--- config.mk ---
export PLATFORM = ihp-sg13g2
export DESIGN_NAME = alu_mul_seq
export DESIGN_NICKNAME = d
export VERILOG_FILES = /design/src/rtl/mips_alu_pkg.sv /design/src/rtl/alu_mul_seq.sv
export SDC_FILE = /design/constraint.sdc
export NUM_CORES = 1
export LEC_CHECK = 0
export BUFFER_PORTS_ARGS = -buffer_cell sg13g2_buf_2
export CORE_MARGIN = 35
export CORE_UTILIZATION = 26
export DETAILED_ROUTE_END_ITERATION = 10
export MAX_ROUTING_LAYER = Metal4
export SLEW_MARGIN = 10
export SYNTH_ARGS = -nofsm -noshare
export SYNTH_HDL_FRONTEND = slang
export SYNTH_SLANG_ARGS = --single-unit
--- constraint.sdc ---
create_clock -name clk -period 3 [get_ports clk]
set_clock_uncertainty 0.05 [all_clocks]
set_input_delay 0.6 -clock clk [delete_from_list [all_inputs] [get_ports clk]]
set_output_delay 0.6 -clock clk [all_outputs]
set_load 0.01 [all_outputs]
--- src/rtl/mips_alu_pkg.sv ---
// Shared ALU control encodings and the MULT/MULTU sequencer state encoding.
package mips_alu_pkg;

  localparam logic [3:0] ALU_AND = 4'b0000;
  localparam logic [3:0] ALU_OR  = 4'b0001;
  localparam logic [3:0] ALU_ADD = 4'b0010;
  localparam logic [3:0] ALU_SUB = 4'b0110;
  localparam logic [3:0] ALU_SLT = 4'b0111;
  localparam logic [3:0] ALU_XOR = 4'b1100;

  typedef enum logic [2:0] {
    S_IDLE       = 3'd0,
    S_NEG_A      = 3'd1,
    S_NEG_B      = 3'd2,
    S_ITER       = 3'd3,
    S_NEG_LO     = 3'd4,
    S_NEG_HI_INV = 3'd5,
    S_NEG_HI_INC = 3'd6,
    S_DONE       = 3'd7
  } mul_state_t;

endpackage

--- src/rtl/alu_mul_seq.sv ---
// Multi-cycle MULT/MULTU sequencer: shift-add through the shared EX-stage ALU,
// with sign fix-up of operands and the 64-bit HI/LO result done as ALU ops.
module alu_mul_seq
  import mips_alu_pkg::*;
#(
  parameter int unsigned XLEN  = 32,
  parameter int unsigned CNT_W = 5
) (
  input  logic            clk,
  input  logic            rst_n,
  input  logic            start,
  input  logic            flush,
  input  logic            op_signed,
  input  logic [XLEN-1:0] op_a,
  input  logic [XLEN-1:0] op_b,
  output logic            busy,
  output logic            done,
  output logic [XLEN-1:0] hi,
  output logic [XLEN-1:0] lo,
  output logic            alu_sel,
  output logic [XLEN-1:0] alu_a,
  output logic [XLEN-1:0] alu_b,
  output logic [3:0]      alu_ctrl,
  input  logic [XLEN-1:0] alu_out,
  input  logic            alu_ovf,
  input  logic            alu_zero
);

  mul_state_t        state_q, state_d;
  logic [XLEN-1:0]   a_q, a_d;
  logic [XLEN-1:0]   hi_q, hi_d;
  logic [XLEN-1:0]   lo_q, lo_d;
  logic [CNT_W-1:0]  cnt_q, cnt_d;
  logic              neg_res_q, neg_res_d;
  logic              neg_b_q, neg_b_d;
  logic              lo_zero_q, lo_zero_d;

  always_ff @(posedge clk or negedge rst_n) begin
    if (!rst_n) begin
      state_q   <= S_IDLE;
      a_q       <= '0;
      hi_q      <= '0;
      lo_q      <= '0;
      cnt_q     <= '0;
      neg_res_q <= 1'b0;
      neg_b_q   <= 1'b0;
      lo_zero_q <= 1'b0;
    end else begin
      state_q   <= state_d;
      a_q       <= a_d;
      hi_q      <= hi_d;
      lo_q      <= lo_d;
      cnt_q     <= cnt_d;
      neg_res_q <= neg_res_d;
      neg_b_q   <= neg_b_d;
      lo_zero_q <= lo_zero_d;
    end
  end

  // Next state, datapath updates and ALU drive; ALU ports idle at zero unless owned.
  always_comb begin
    state_d   = state_q;
    a_d       = a_q;
    hi_d      = hi_q;
    lo_d      = lo_q;
    cnt_d     = cnt_q;
    neg_res_d = neg_res_q;
    neg_b_d   = neg_b_q;
    lo_zero_d = lo_zero_q;
    alu_sel   = 1'b0;
    alu_a     = '0;
    alu_b     = '0;
    alu_ctrl  = ALU_AND;

    case (state_q)
      S_IDLE: begin
        if (start) begin
          a_d       = op_a;
          lo_d      = op_b;
          hi_d      = '0;
          cnt_d     = '0;
          neg_res_d = op_signed & (op_a[XLEN-1] ^ op_b[XLEN-1]);
          neg_b_d   = op_signed & op_b[XLEN-1];
          if (op_signed && op_a[XLEN-1])      state_d = S_NEG_A;
          else if (op_signed && op_b[XLEN-1]) state_d = S_NEG_B;
          else                                state_d = S_ITER;
        end
      end
      S_NEG_A: begin
        alu_sel  = 1'b1;
        alu_b    = a_q;
        alu_ctrl = ALU_SUB;
        a_d      = alu_out;
        state_d  = neg_b_q ? S_NEG_B : S_ITER;
      end
      S_NEG_B: begin
        alu_sel  = 1'b1;
        alu_b    = lo_q;
        alu_ctrl = ALU_SUB;
        lo_d     = alu_out;
        state_d  = S_ITER;
      end
      S_ITER: begin
        // Carry into HI comes only from the ALU's carry-out.
        alu_sel      = 1'b1;
        alu_a        = hi_q;
        alu_b        = lo_q[0] ? a_q : '0;
        alu_ctrl     = ALU_ADD;
        {hi_d, lo_d} = {alu_ovf, alu_out, lo_q[XLEN-1:1]};
        cnt_d        = cnt_q + CNT_W'(1);
        if (cnt_q == CNT_W'(XLEN - 1)) state_d = neg_res_q ? S_NEG_LO : S_DONE;
      end
      S_NEG_LO: begin
        alu_sel   = 1'b1;
        alu_b     = lo_q;
        alu_ctrl  = ALU_SUB;
        lo_d      = alu_out;
        lo_zero_d = alu_zero;
        state_d   = S_NEG_HI_INV;
      end
      S_NEG_HI_INV: begin
        // Borrow from LO into HI only when negated LO is zero.
        alu_sel  = 1'b1;
        alu_a    = hi_q;
        alu_b    = '1;
        alu_ctrl = ALU_XOR;
        hi_d     = alu_out;
        state_d  = lo_zero_q ? S_NEG_HI_INC : S_DONE;
      end
      S_NEG_HI_INC: begin
        alu_sel  = 1'b1;
        alu_a    = hi_q;
        alu_b    = XLEN'(1);
        alu_ctrl = ALU_ADD;
        hi_d     = alu_out;
        state_d  = S_DONE;
      end
      S_DONE:  state_d = S_IDLE;
      default: state_d = S_IDLE;
    endcase

    if (flush && (state_q != S_IDLE)) state_d = S_IDLE;
  end

  assign busy = (state_q != S_IDLE);
  assign done = (state_q == S_DONE);
  assign hi   = hi_q;
  assign lo   = lo_q;

endmodule

Yosys cells after proc, flatten, opt, wreduce, memory -nomap -nowiden --
Cells that the tools add are included. W data, S select, Z words.
Word-level totals: bits in registers 107, bits in latches 0, RAM bits 0, ROM bits 0, input port bits 103, output and inout port bits 135, logic and storage cells 66, memories kept 0
Cells by class: add/sub/neg operators 1, $mul 0, divide/modulo/power cells 0, order comparisons 0, equality and inequality tests 11, shift operators 0, muxes and demuxes 22, bitwise logic cells 3, reductions and logical operators 21
Operator list (number):
- $pmux W32 S3 | 2
- $mux W32 | 5
- $pmux W32 S5 | 1
- $pmux W32 S2 | 1
- $pmux W3 S8 | 1
- $eq A3 B3 Y1 const B | 4
- $pmux W4 S3 | 1
- $reduce_and A2 Y1 | 6
- $pmux W5 S2 | 1
- $mux W3 | 3
- $reduce_bool A3 Y1 | 3
- $eq A3 B2 Y1 const B | 2
- $ne A3 B3 Y1 const B | 2
- $reduce_or A2 Y1 | 3
- $reduce_or A3 Y1 | 2
- $reduce_or A6 Y1 | 1
- $add A5 B1 Y5 const B | 1
- $eq A5 B5 Y1 const B | 1
- $mux W5 | 1
- $mux W1 | 4
- $mux W2 | 2
- $reduce_bool A2 Y1 | 2
- $eq A3 B1 Y1 const B | 1
- $logic_and A1 B1 Y1 | 3
- other kinds (4) | 5

Longest topological paths before layout --
Gate-level depths: netlist of the first run.
depth after elaboration 6, mapped depth 8, gate-level depth less buffers 4

Worst setup path after synthesis of the first run --
No wires, ideal clock.
kind reg2out, from reg state_q[1], to out alu_b[10], arrival time 0.828 ns, data required time 2.350 ns, setup slack 1.522 ns, cell stages (with the launch flop) 7, buffers on the path 2, path through dfrbpq_1 buf_16 xnor2_1 nor2_1 buf_2 a22oi_1 nand2_1
Between the ends: cells in the longest elaborated chain, start to end 3
Ends and longest elaborated chain:
- start: declaration | line alu_mul_seq.sv:29 | mul_state_t state_q, state_d;
- start signal: assignment | line alu_mul_seq.sv:49 | state_q <= state_d;
- $eq A3 B3 Y1 / $eq A3 B2 Y1 (equally long branches) | line alu_mul_seq.sv:75 | case (state_q)
- $reduce_or A2 Y1 (no source line)
- $pmux W32 S5 * | line alu_mul_seq.sv:75
- end: declaration | line alu_mul_seq.sv:22 | output logic [XLEN-1:0] alu_b,
Mark *: on every way between the ends. The rest lies on a longest branch, timed or not.

Final worst setup path of the first run --
from reg state_q[2], to out alu_b[9]
The elaborated chain is that of the path after synthesis.

==> key figures, run 1 <==
Outcome
  – Outcome: complete, but fails checks
  – Failing checks: fanout limit

Pwr
  – Leak Pwr: 2000 nW
  – Total Power: 0.00779 W
  – Worst VDD drop: 4.69 mV
  – PD cells: 513 mW/mm^2

Timing
  – Final setup TNS: 0 ns
  – Max frequency: 416 MHz
  – Final setup fails: 0
  – Final hold violation count: 0
  – Final Cycle Share: 80.1%
  – Slew Limit Fails: 0
  – Slew @ Worst Pin: 0.386 ns
  – Slew margin rel.: 84.6%
  – Pins over their fanout limit: 1
  – Unrepaired setup endpoints after global routing: no
  – Final Critical Period: 2.40 ns

Floorplanning
  – Rows: 56
  – Die area: 0.0827 mm^2
  – # Taps: 0
  – Die Wd: 288 um
  – Die Height: 288 um
  – Ports: 238
  – Area of the core: 0.0460 mm^2
  – Starting Density: 26.7%

CTS
  – Post-CTS Setup Inserts: 0
  – Deepest clock path buffer count: 2
  – Root Buffer: buf_8
  – CTS tree: built
  – CTS hold repair buffers: 0
  – Resized Gates After CTS: 0
  – Worst-path clk slew: 0.03 ns
  – CTS buffer count: 17
  – Worst skew pair latency: 0.31 ns
  – CTS sink count: 107
  – H-tree depth: 4

Layout
  – Antenna diodes: 0
  – Proportion of layout cells with a drive suffix above 1: 23.6%
  – Fin cells: 1094
  – P&R area growth vs syn: 23.6%
  – Nets: 1194
  – Fillers: 3115

Worst setup path
  – Worst r2r src: state_q[1]$_DFFE_PN0P_
  – Setup crit end kind: output pin
  – CP Launch Type: flip-flop
  – Critical-path maximum fanout: 8
  – R2R depth: 10
  – WP buf/inv: 4
  – CP delay by family, top: buffers and inverters
  – Max incr delay on CP: 0.31 ns
  – Crit path from: state_q[2]$_DFFE_PN0P_
  – CP most frequent cell: buf_1
  – Crit path depth: 7
  – WS Path Type: flip-flop to output pin
  – CP cell instances: buf_1 -> nor2b_1 -> nand2_1 -> buf_1 -> buf_1 -> nand2_1 -> buf_2
  – Critical Path Slowest Stage Cell: nand2_1
  – Crit path DAT: 1.75 ns
  – Worst path required time: 2.35 ns

Synthesis
  – Synth cell count leaders: nand3_1, dfrbpq_1, o21ai_1, nand2_1, a22oi_1
  – Number of synthesis warnings: 1
  – Syn Area/Cell: 15.5 um^2
  – Leading register cell type out of synthesis: dfrbpq_1
  – Total nets after synthesis: 899
  – Mapped Cells: 796
  – Synthesis-stage register bit count: 107
  – Post-synth top area share: 42.6%
  – Synthesized area: 0.0123 mm^2
  – Unique masters post-synth: 29
  – Seq/Total Area, Yosys: 42.6%
  – Top cells by area, synth: dfrbpq_1, nand3_1, mux2_1
  – Top-count cell post-synth: nand3_1
  – Leading area contributor after synthesis: dfrbpq_1

Placement
  – DPL Wire Length: 37.0 mm
  – GP Congestion: 0.746
  – Placed insts: 1072
  – I/O Buffers: 236

Detailed routing
  – Avg Vias per Cell: 6.33
  – Drc violations: 0
  – DRT Wirelength: 43.5 mm
  – Via Count: 6925
  – Routed Metal3 length: 20.2 mm
  – Routed length on Metal2: 22.1 mm
  – Drt pass-1 iters: 4
  – Post-route ant nets: 0
  – Iter 0 DRT Violations: 447
  – WL Metal4: 1.22 mm
  – Top sig layer: Metal4
  – Avg WL per Cell: 39.8 um

Global routing
  – Gr usage total: 9.30%
  – Largest net degree at the start of global routing: 17
  – GRT Residual Overflow: 0
  – First-pass GRT wire length: 59.9 mm
  – Vias in the first global route: 7154
  – Initial antenna violation count: 0

Worst hold path
  – Hold Crit Class: flip-flop to flip-flop
  – Hold path cells: 2
  – Hold path startpoint: neg_b_q$_DFFE_PN0P_

Flow run
  – Max-cap check violation count: 0
## final timing paths
kind / to / slack [ns]
max reg2reg: lo[12]$_DFFE_PN0P_ / 0.95
min in group asynchronous: lo[20]$_DFFE_PN0P_ / 0.48
max in group asynchronous: a_q[23]$_DFFE_PN0P_ / 1.65
min reg2reg: neg_b_q$_DFFE_PN0P_ / 0.24
max: alu_b[9] / 0.60
min: neg_b_q$_DFFE_PN0P_ / 0.24
## power by group
part	total, W	internal, W	switching, W
registers	0.00322	0.00285	0.000368
clock network	0.00124	0.000804	0.000431
logic	0.00333	0.00152	0.00181
total	0.00779	0.00518	0.00261
## flip-flops by register name (all words and copies together) (netlist names)
| name | flops |
|---|---|
| hi | 32 |
| lo | 32 |
| neg_res_q | 1 |
| state_q | 3 |
| neg_b_q | 1 |
| a_q | 32 |
| cnt_q | 5 |
| lo_zero_q | 1 |
## worst register-to-register path: stages (launching register included)
cell and delay [ns]:
dfrbpq_1 0.24, buf_1 0.16, buf_1 0.16, buf_1 0.16
and2_1 0.22, buf_1 0.22, buf_1 0.20, buf_1 0.19
a22oi_1 0.10, o21ai_1 0.12, mux2_1 0.12
## kinds of logic after synthesis
kind of cell	count (synthesis)	synth area share [%]
and+or+nand+nor	340	24.5
AOI/OAI and AO/OA	187	14.9
DFF	107	42.6
buffers and inverters	92	7.86
muxes	64	9.44
xor gates and xnor gates	5	0.590
other	1	0.0590
## routing by layer
layer / vias to the layer above / global-route usage [%]
Metal2: 3235 / 16.1
Metal5: - / -
Metal3: 185 / 11.3
Metal1: 3505 / -
Metal4: 0 / 0.0727
## per-stage QoR
stage / hold slack (ns) / utilization [%] / setup WS [ns] / cell area (um^2)
after floorplan: 0.213 / - / 1.52 / 12300
after global placement: 0.225 / 31.3 / 0.902 / 14400
after detailed placement: 0.227 / 31.3 / 0.899 / 14400
after CTS: 0.244 / 33.0 / 0.549 / 15200
after global routing: 0.265 / 33.0 / 0.420 / 15200
final: 0.245 / 33.0 / 0.596 / 15200
## layout by cell type, fill, tap and decap left out, drive strengths merged, types with 7 or more instances in the layout
| cell | synthesis | final |
|---|---|---|
| buf | 84 | 377 |
| and2 | 7 | 7 |
| nor2 | 11 | 11 |
| nand2 | 105 | 105 |
| nor2b | 39 | 39 |
| nand3 | 132 | 132 |
| nand3b | 32 | 32 |
| o21ai | 107 | 107 |
| a22oi | 67 | 67 |
| inv | 8 | 13 |
| a21oi | 8 | 8 |
| mux2 | 64 | 64 |
| dfrbpq | 107 | 107 |
## area by class of cell
type,count,area [um^2],share of cell area (%)
clock buffers,17,749,4.93
clock inverters,5,27.2,0.179
inverters,8,43.5,0.286
multi-input cells,596,6080,40.0
flip-flops and latches,107,5240,34.5
tie cells,1,7.26,0.0477
repair buffers,360,3050,20.0
Note: power is estimated with default switching activity, not from simulation.
==> run 2: changes to the inputs <==
==> constraint.sdc (replaced) <==
create_clock -name clk -period 2.06 [get_ports clk]
set_clock_uncertainty 0.05 [all_clocks]
set_input_delay 0.412 -clock clk [delete_from_list [all_inputs] [get_ports clk]]
set_output_delay 0.412 -clock clk [all_outputs]
set_load 0.01 [all_outputs]
==> key figures, run 2 (same netlist as run 1, synthesis figures left out) <==
CTS
  – H-tree depth: 4
  – Deepest clock path buffer count: 2
  – CTS sink count: 107
  – CTS hold repair buffers: 0
  – CTS buffer count: 17
  – Worst-path clk slew: 0.03 ns
  – CTS tree: built
  – Root Buffer: buf_8
  – Worst skew pair latency: 0.30 ns

Pwr
  – Leak Pwr: 1990 nW
  – PD cells: 745 mW/mm^2
  – Worst VDD drop: 11.5 mV

Layout
  – Fillers: 3083
  – P&R area growth vs syn: 26.0%
  – Proportion of layout cells with a drive suffix above 1: 25.5%
  – Fin area: 0.0155 mm^2
  – Most frequent cells in the layout: buf_2, nand3_1, buf_1, o21ai_1, dfrbpq_1
  – Commonest non-fill, non-tap cell in the layout: buf_2
  – Post-layout utilization of the core: 33.7%
  – Antenna diodes: 0
  – Nets: 1217

Worst setup path
  – Crit path depth: 6
  – R2R depth: 7
  – Crit path DAT: 1.44 ns
  – Max incr delay on CP: 0.22 ns
  – Setup crit end kind: output pin
  – Critical-path maximum fanout: 8
  – CP cell instances: buf_1 -> buf_1 -> buf_1 -> buf_2 -> a21oi_1 -> buf_2
  – Worst path required time: 1.60 ns
  – Reg-to-reg slack, setup: 0.31 ns
  – CP delay by family, top: buffers and inverters
  – WP buf/inv: 5
  – CP most frequent cell: buf_1
  – CP Launch Type: flip-flop
  – WS Path Type: flip-flop to output pin
  – Critical Path Slowest Stage Cell: dfrbpq_2

Detailed routing
  – Avg WL per Cell: 39.7 um
  – Post-route ant nets: 0
  – Drt pass-1 iters: 4
  – Drc violations: 0
  – Avg Vias per Cell: 6.37
  – Iter 0 DRT Violations: 561
  – Via Count: 7114
  – DRT Wirelength: 44.4 mm

Floorplanning
  – Die Height: 288 um
  – Die area: 0.0827 mm^2
  – Rows: 56
  – Die Wd: 288 um
  – # Taps: 0
  – Ports: 238
  – Starting Density: 26.7%
  – Area of the core: 0.0460 mm^2

Timing
  – Final setup TNS: 0 ns
  – Max frequency: 525 MHz
  – Final hold violation count: 0
  – Final setup fails: 0
  – Pins over their fanout limit: 1
  – Unrepaired setup endpoints after global routing: no
  – Slew @ Worst Pin: 0.382 ns
  – Final worst slack: 0.157 ns
  – Slew margin rel.: 84.8%
  – Final Cycle Share: 92.4%
  – Final Critical Period: 1.90 ns
  – Slew Limit Fails: 0

Global routing
  – Gr usage total: 9.55%
  – Largest net degree at the start of global routing: 17
  – Initial antenna violation count: 0
  – Vias in the first global route: 7314
  – GRT Residual Overflow: 0
  – First-pass GRT wire length: 61.9 mm

Placement
  – I/O Buffers: 236
  – GP Congestion: 0.746
  – Placed inst area: 0.0146 mm^2
  – DPL Wire Length: 37.6 mm
  – Pre-CTS setup slack: 0.214 ns

Flow run
  – Max-cap check violation count: 0

Outcome
  – Failing checks: fanout limit
  – Outcome: complete, but fails checks

Worst hold path
  – Hold Crit Class: flip-flop to flip-flop
  – Hold path cells: 2
[run 2: worst min-delay path: cells and delay by family (launching register included)]
| family | cells | cell delay (ns) |
|---|---|---|
| compound gates | 1 | 0.04 |
| flops | 1 | 0.18 |
| simple gates | 1 | 0.04 |
[run 2: through the flow]
| step | cells | power, W | hold WS (ns) |
|---|---|---|---|
| after floorplan | 796 | 0.00780 | 0.213 |
| after global placement | 1091 | 0.00965 | 0.228 |
| after detailed placement | 1091 | 0.00973 | 0.232 |
| after CTS | 1115 | 0.0116 | 0.219 |
| after global routing | 1117 | 0.0122 | 0.221 |
| final | 1117 | 0.0115 | 0.243 |
[run 2: path summary, 6_finish.rpt]
kind                                        startpoint                  end
worst max-delay path            state_q[2]$_DFFE_PN0P_          alu_ctrl[1]
worst min-delay path               neg_b_q$_DFFE_PN0P_  neg_b_q$_DFFE_PN0P_
worst max register to register  state_q[1]$_DFFE_PN0P_   hi[10]$_DFFE_PN0P_
worst min register to register     neg_b_q$_DFFE_PN0P_  neg_b_q$_DFFE_PN0P_
max in group asynchronous                        rst_n    hi[6]$_DFFE_PN0P_
min in group asynchronous                        rst_n   hi[16]$_DFFE_PN0P_
[run 2: timing repair]
| action | 4_1_cts | 5_1_grt |
|---|---|---|
| gates resized for setup | 5 | 10 |
| setup endpoints to repair | 38 | 50 |
| pin swaps | 1 | 2 |
| setup buffers | 2 | 2 |
[run 2: area by class of cell]
cell class              instances  area [um^2]  area share, %
multi-input cells             596         6100           39.3
clock inverters                 5         27.2          0.176
clock buffers                  17          749           4.83
repair buffers                383         3330           21.5
inverters                       8         43.5          0.281
tie cells                       1         7.26         0.0468
flip-flops and latches        107         5240           33.8
[run 2: where the power goes]
part           internal (W)  switching [W]
combinational       0.00234        0.00269
clock               0.00117       0.000638
sequential          0.00416       0.000542
[run 2: layer usage]
metal | up-vias | global-route usage (%) | wire length [um]
Metal1 | 3558 | - | -
Metal2 | 3374 | 16.6 | 22500
Metal3 | 182 | 11.5 | 20600
Metal4 | 0 | 0.104 | 1250
Metal5 | - | - | 0
==> run 3: changes to the inputs <==
--- a/config.mk
+++ b/config.mk
@@ -6,10 +6,13 @@
 export NUM_CORES = 1
 export LEC_CHECK = 0
 export BUFFER_PORTS_ARGS = -buffer_cell sg13g2_buf_2
+export CELL_PAD_IN_SITES_DETAIL_PLACEMENT = 0
+export CELL_PAD_IN_SITES_GLOBAL_PLACEMENT = 1
 export CORE_MARGIN = 35
 export CORE_UTILIZATION = 26
 export DETAILED_ROUTE_END_ITERATION = 10
 export MAX_ROUTING_LAYER = Metal4
+export PLACE_DENSITY_LB_ADDON = 0.1
 export SLEW_MARGIN = 10
 export SYNTH_ARGS = -nofsm -noshare
 export SYNTH_HDL_FRONTEND = slang
==> key figures, run 3 (same netlist as run 1, synthesis figures left out) <==
Detailed routing
  – Via Count: 6886
  – Avg WL per Cell: 41.0 um
  – Post-route ant nets: 0
  – DRT Wirelength: 45.8 mm
  – Avg Vias per Cell: 6.16
  – WL Metal4: 743 um
  – Drt pass-1 iters: 4
  – Iter 0 DRT Violations: 314
  – Routed length on Metal2: 22.8 mm
  – Routed Metal3 length: 22.3 mm
  – Top sig layer: Metal4
  – Drc violations: 0

Worst setup path
  – Critical-path maximum fanout: 8
  – CP Launch Type: flip-flop
  – Worst path required time: 1.60 ns
  – Setup crit end kind: output pin
  – CP delay by family, top: buffers and inverters
  – Critical Path Slowest Stage Cell: dfrbpq_2
  – Worst r2r src: state_q[2]$_DFFE_PN0P_
  – Crit path DAT: 1.44 ns
  – WP buf/inv: 4
  – CP cell instances: buf_2 -> a21oi_1 -> buf_1 -> buf_1 -> a22oi_1 -> nand2_1 -> buf_2
  – R2R depth: 13
  – WS Path Type: flip-flop to output pin
  – Max incr delay on CP: 0.23 ns
  – Reg-to-reg slack, setup: 0.19 ns
  – FF-to-FF End: hi[25]$_DFFE_PN0P_

Timing
  – Final hold violation count: 0
  – Slew Limit Fails: 0
  – Final setup TNS: 0 ns
  – Max frequency: 527 MHz
  – Slew @ Worst Pin: 0.392 ns
  – Slew margin rel.: 84.4%
  – Unrepaired setup endpoints after global routing: no
  – Final Cycle Share: 92.1%
  – Pins over their fanout limit: 1
  – Final Critical Period: 1.90 ns
  – Final setup fails: 0

Global routing
  – Initial antenna violation count: 0
  – First-pass GRT wire length: 63.2 mm
  – Largest net degree at the start of global routing: 17
  – Vias in the first global route: 7421
  – Gr usage total: 9.82%
  – GRT Residual Overflow: 0

Flow run
  – Max-cap check violation count: 0

Layout
  – Commonest non-fill, non-tap cell in the layout: buf_2
  – Antenna diodes: 0
  – Proportion of layout cells with a drive suffix above 1: 25.1%
  – Post-layout utilization of the core: 33.6%
  – Nets: 1217
  – Most frequent cells in the layout: buf_2, nand3_1, buf_1, o21ai_1, dfrbpq_1
  – P&R area growth vs syn: 25.7%

Floorplanning
  – Rows: 56
  – # Taps: 0
  – Area of the core: 0.0460 mm^2
  – Die area: 0.0827 mm^2
  – Ports: 238
  – Starting Density: 26.7%
  – Die Height: 288 um
  – Die Wd: 288 um

Pwr
  – Seq pwr share: 40.7%
  – Leak Pwr: 1970 nW
  – Internal power: 0.00767 W
  – Worst VDD drop: 48.9 mV
  – P_sw: 0.00384 W
  – Switching Share: 33.3%
  – Clk pwr share: 15.9%
  – Gate power share: 43.4%
  – PD cells: 745 mW/mm^2

CTS
  – Root Buffer: buf_8
  – CTS tree: built
  – CTS buffer count: 17
  – Deepest clock path buffer count: 2
  – CTS hold repair buffers: 0
  – H-tree depth: 4
  – Worst-path clk slew: 0.03 ns
  – CTS sink count: 107
  – Worst skew pair latency: 0.30 ns

Placement
  – DPL Wire Length: 38.1 mm
  – GP Congestion: 0.702
  – I/O Buffers: 236

Outcome
  – Failing checks: fanout limit
  – Outcome: complete, but fails checks

Worst hold path
  – Worst Hold End: neg_b_q$_DFFE_PN0P_
  – Hold path startpoint: neg_b_q$_DFFE_PN0P_
  – Hold path cells: 2
  – Hold Crit Class: flip-flop to flip-flop
## run 3: through the flow
stage               hold slack [ns]  total power, W  instance area [um^2]  instances  worst slack [ns]
floorplan                     0.213         0.00780                 12300        796             0.770
global route                  0.209          0.0123                 15500       1117           0.00167
finish                        0.242          0.0115                 15500       1117             0.163
global placement              0.230         0.00979                 14600       1085             0.332
CTS                           0.214          0.0116                 15400       1107            0.0473
detailed placement            0.231         0.00978                 14600       1085             0.323
## run 3: timing repair
action / CTS / global route
gates resized for setup: 0 / 10
setup buffers: 0 / 10
setup endpoints to repair: 0 / 47
## run 3: layout make-up
class,count,area (um^2)
Fill cell,3179,30600
Multi-Input combinational cell,596,6080
Sequential cell,107,5240
Timing Repair Buffer,383,3310
Clock buffer,17,749
Inverter,8,43.5
Clock inverter,5,27.2
Tie cell,1,7.26
## run 3: how the worst max path moves through the flow
| stage | start | end | slack [ns] | cells past startpoint |
|---|---|---|---|---|
| 2_1_floorplan | state_q[1]$_DFFE_PN0P_ | alu_b[10] | 0.77 | 6 |
| 3_3_place_gp | state_q[0]$_DFFE_PN0P_ | lo[31]$_DFFE_PN0P_ | 0.33 | 8 |
| 3_5_place_dp | state_q[0]$_DFFE_PN0P_ | lo[31]$_DFFE_PN0P_ | 0.32 | 8 |
| 4_1_cts | state_q[1]$_DFFE_PN0P_ | alu_b[21] | 0.05 | 7 |
| 5_1_grt | state_q[2]$_DFFE_PN0P_ | alu_a[25] | 0.002 | 7 |
| 6_report | state_q[1]$_DFFE_PN0P_ | alu_b[23] | 0.16 | 7 |
## run 3: metal layers
layer | vias up | GRT usage (%)
Metal4 | 0 | 0.0156
Metal2 | 3224 | 16.3
Metal5 | - | -
Metal3 | 113 | 12.5
Metal1 | 3549 | -
## run 3: power by group through the flow
stage	clock, W	combinational, W	sequential (W)
CTS	0.00187	0.00506	0.00471
floorplan	0	0.00319	0.00461
detailed placement	0	0.00505	0.00473
global route	0.00194	0.00554	0.00480
global placement	0	0.00506	0.00473
finish	0.00183	0.00500	0.00469
## run 3: worst min-delay path, stage by stage, from the launching register on
cell	delay, ns
dfrbpq_1	0.18
nand2_1	0.04
o21ai_1	0.04
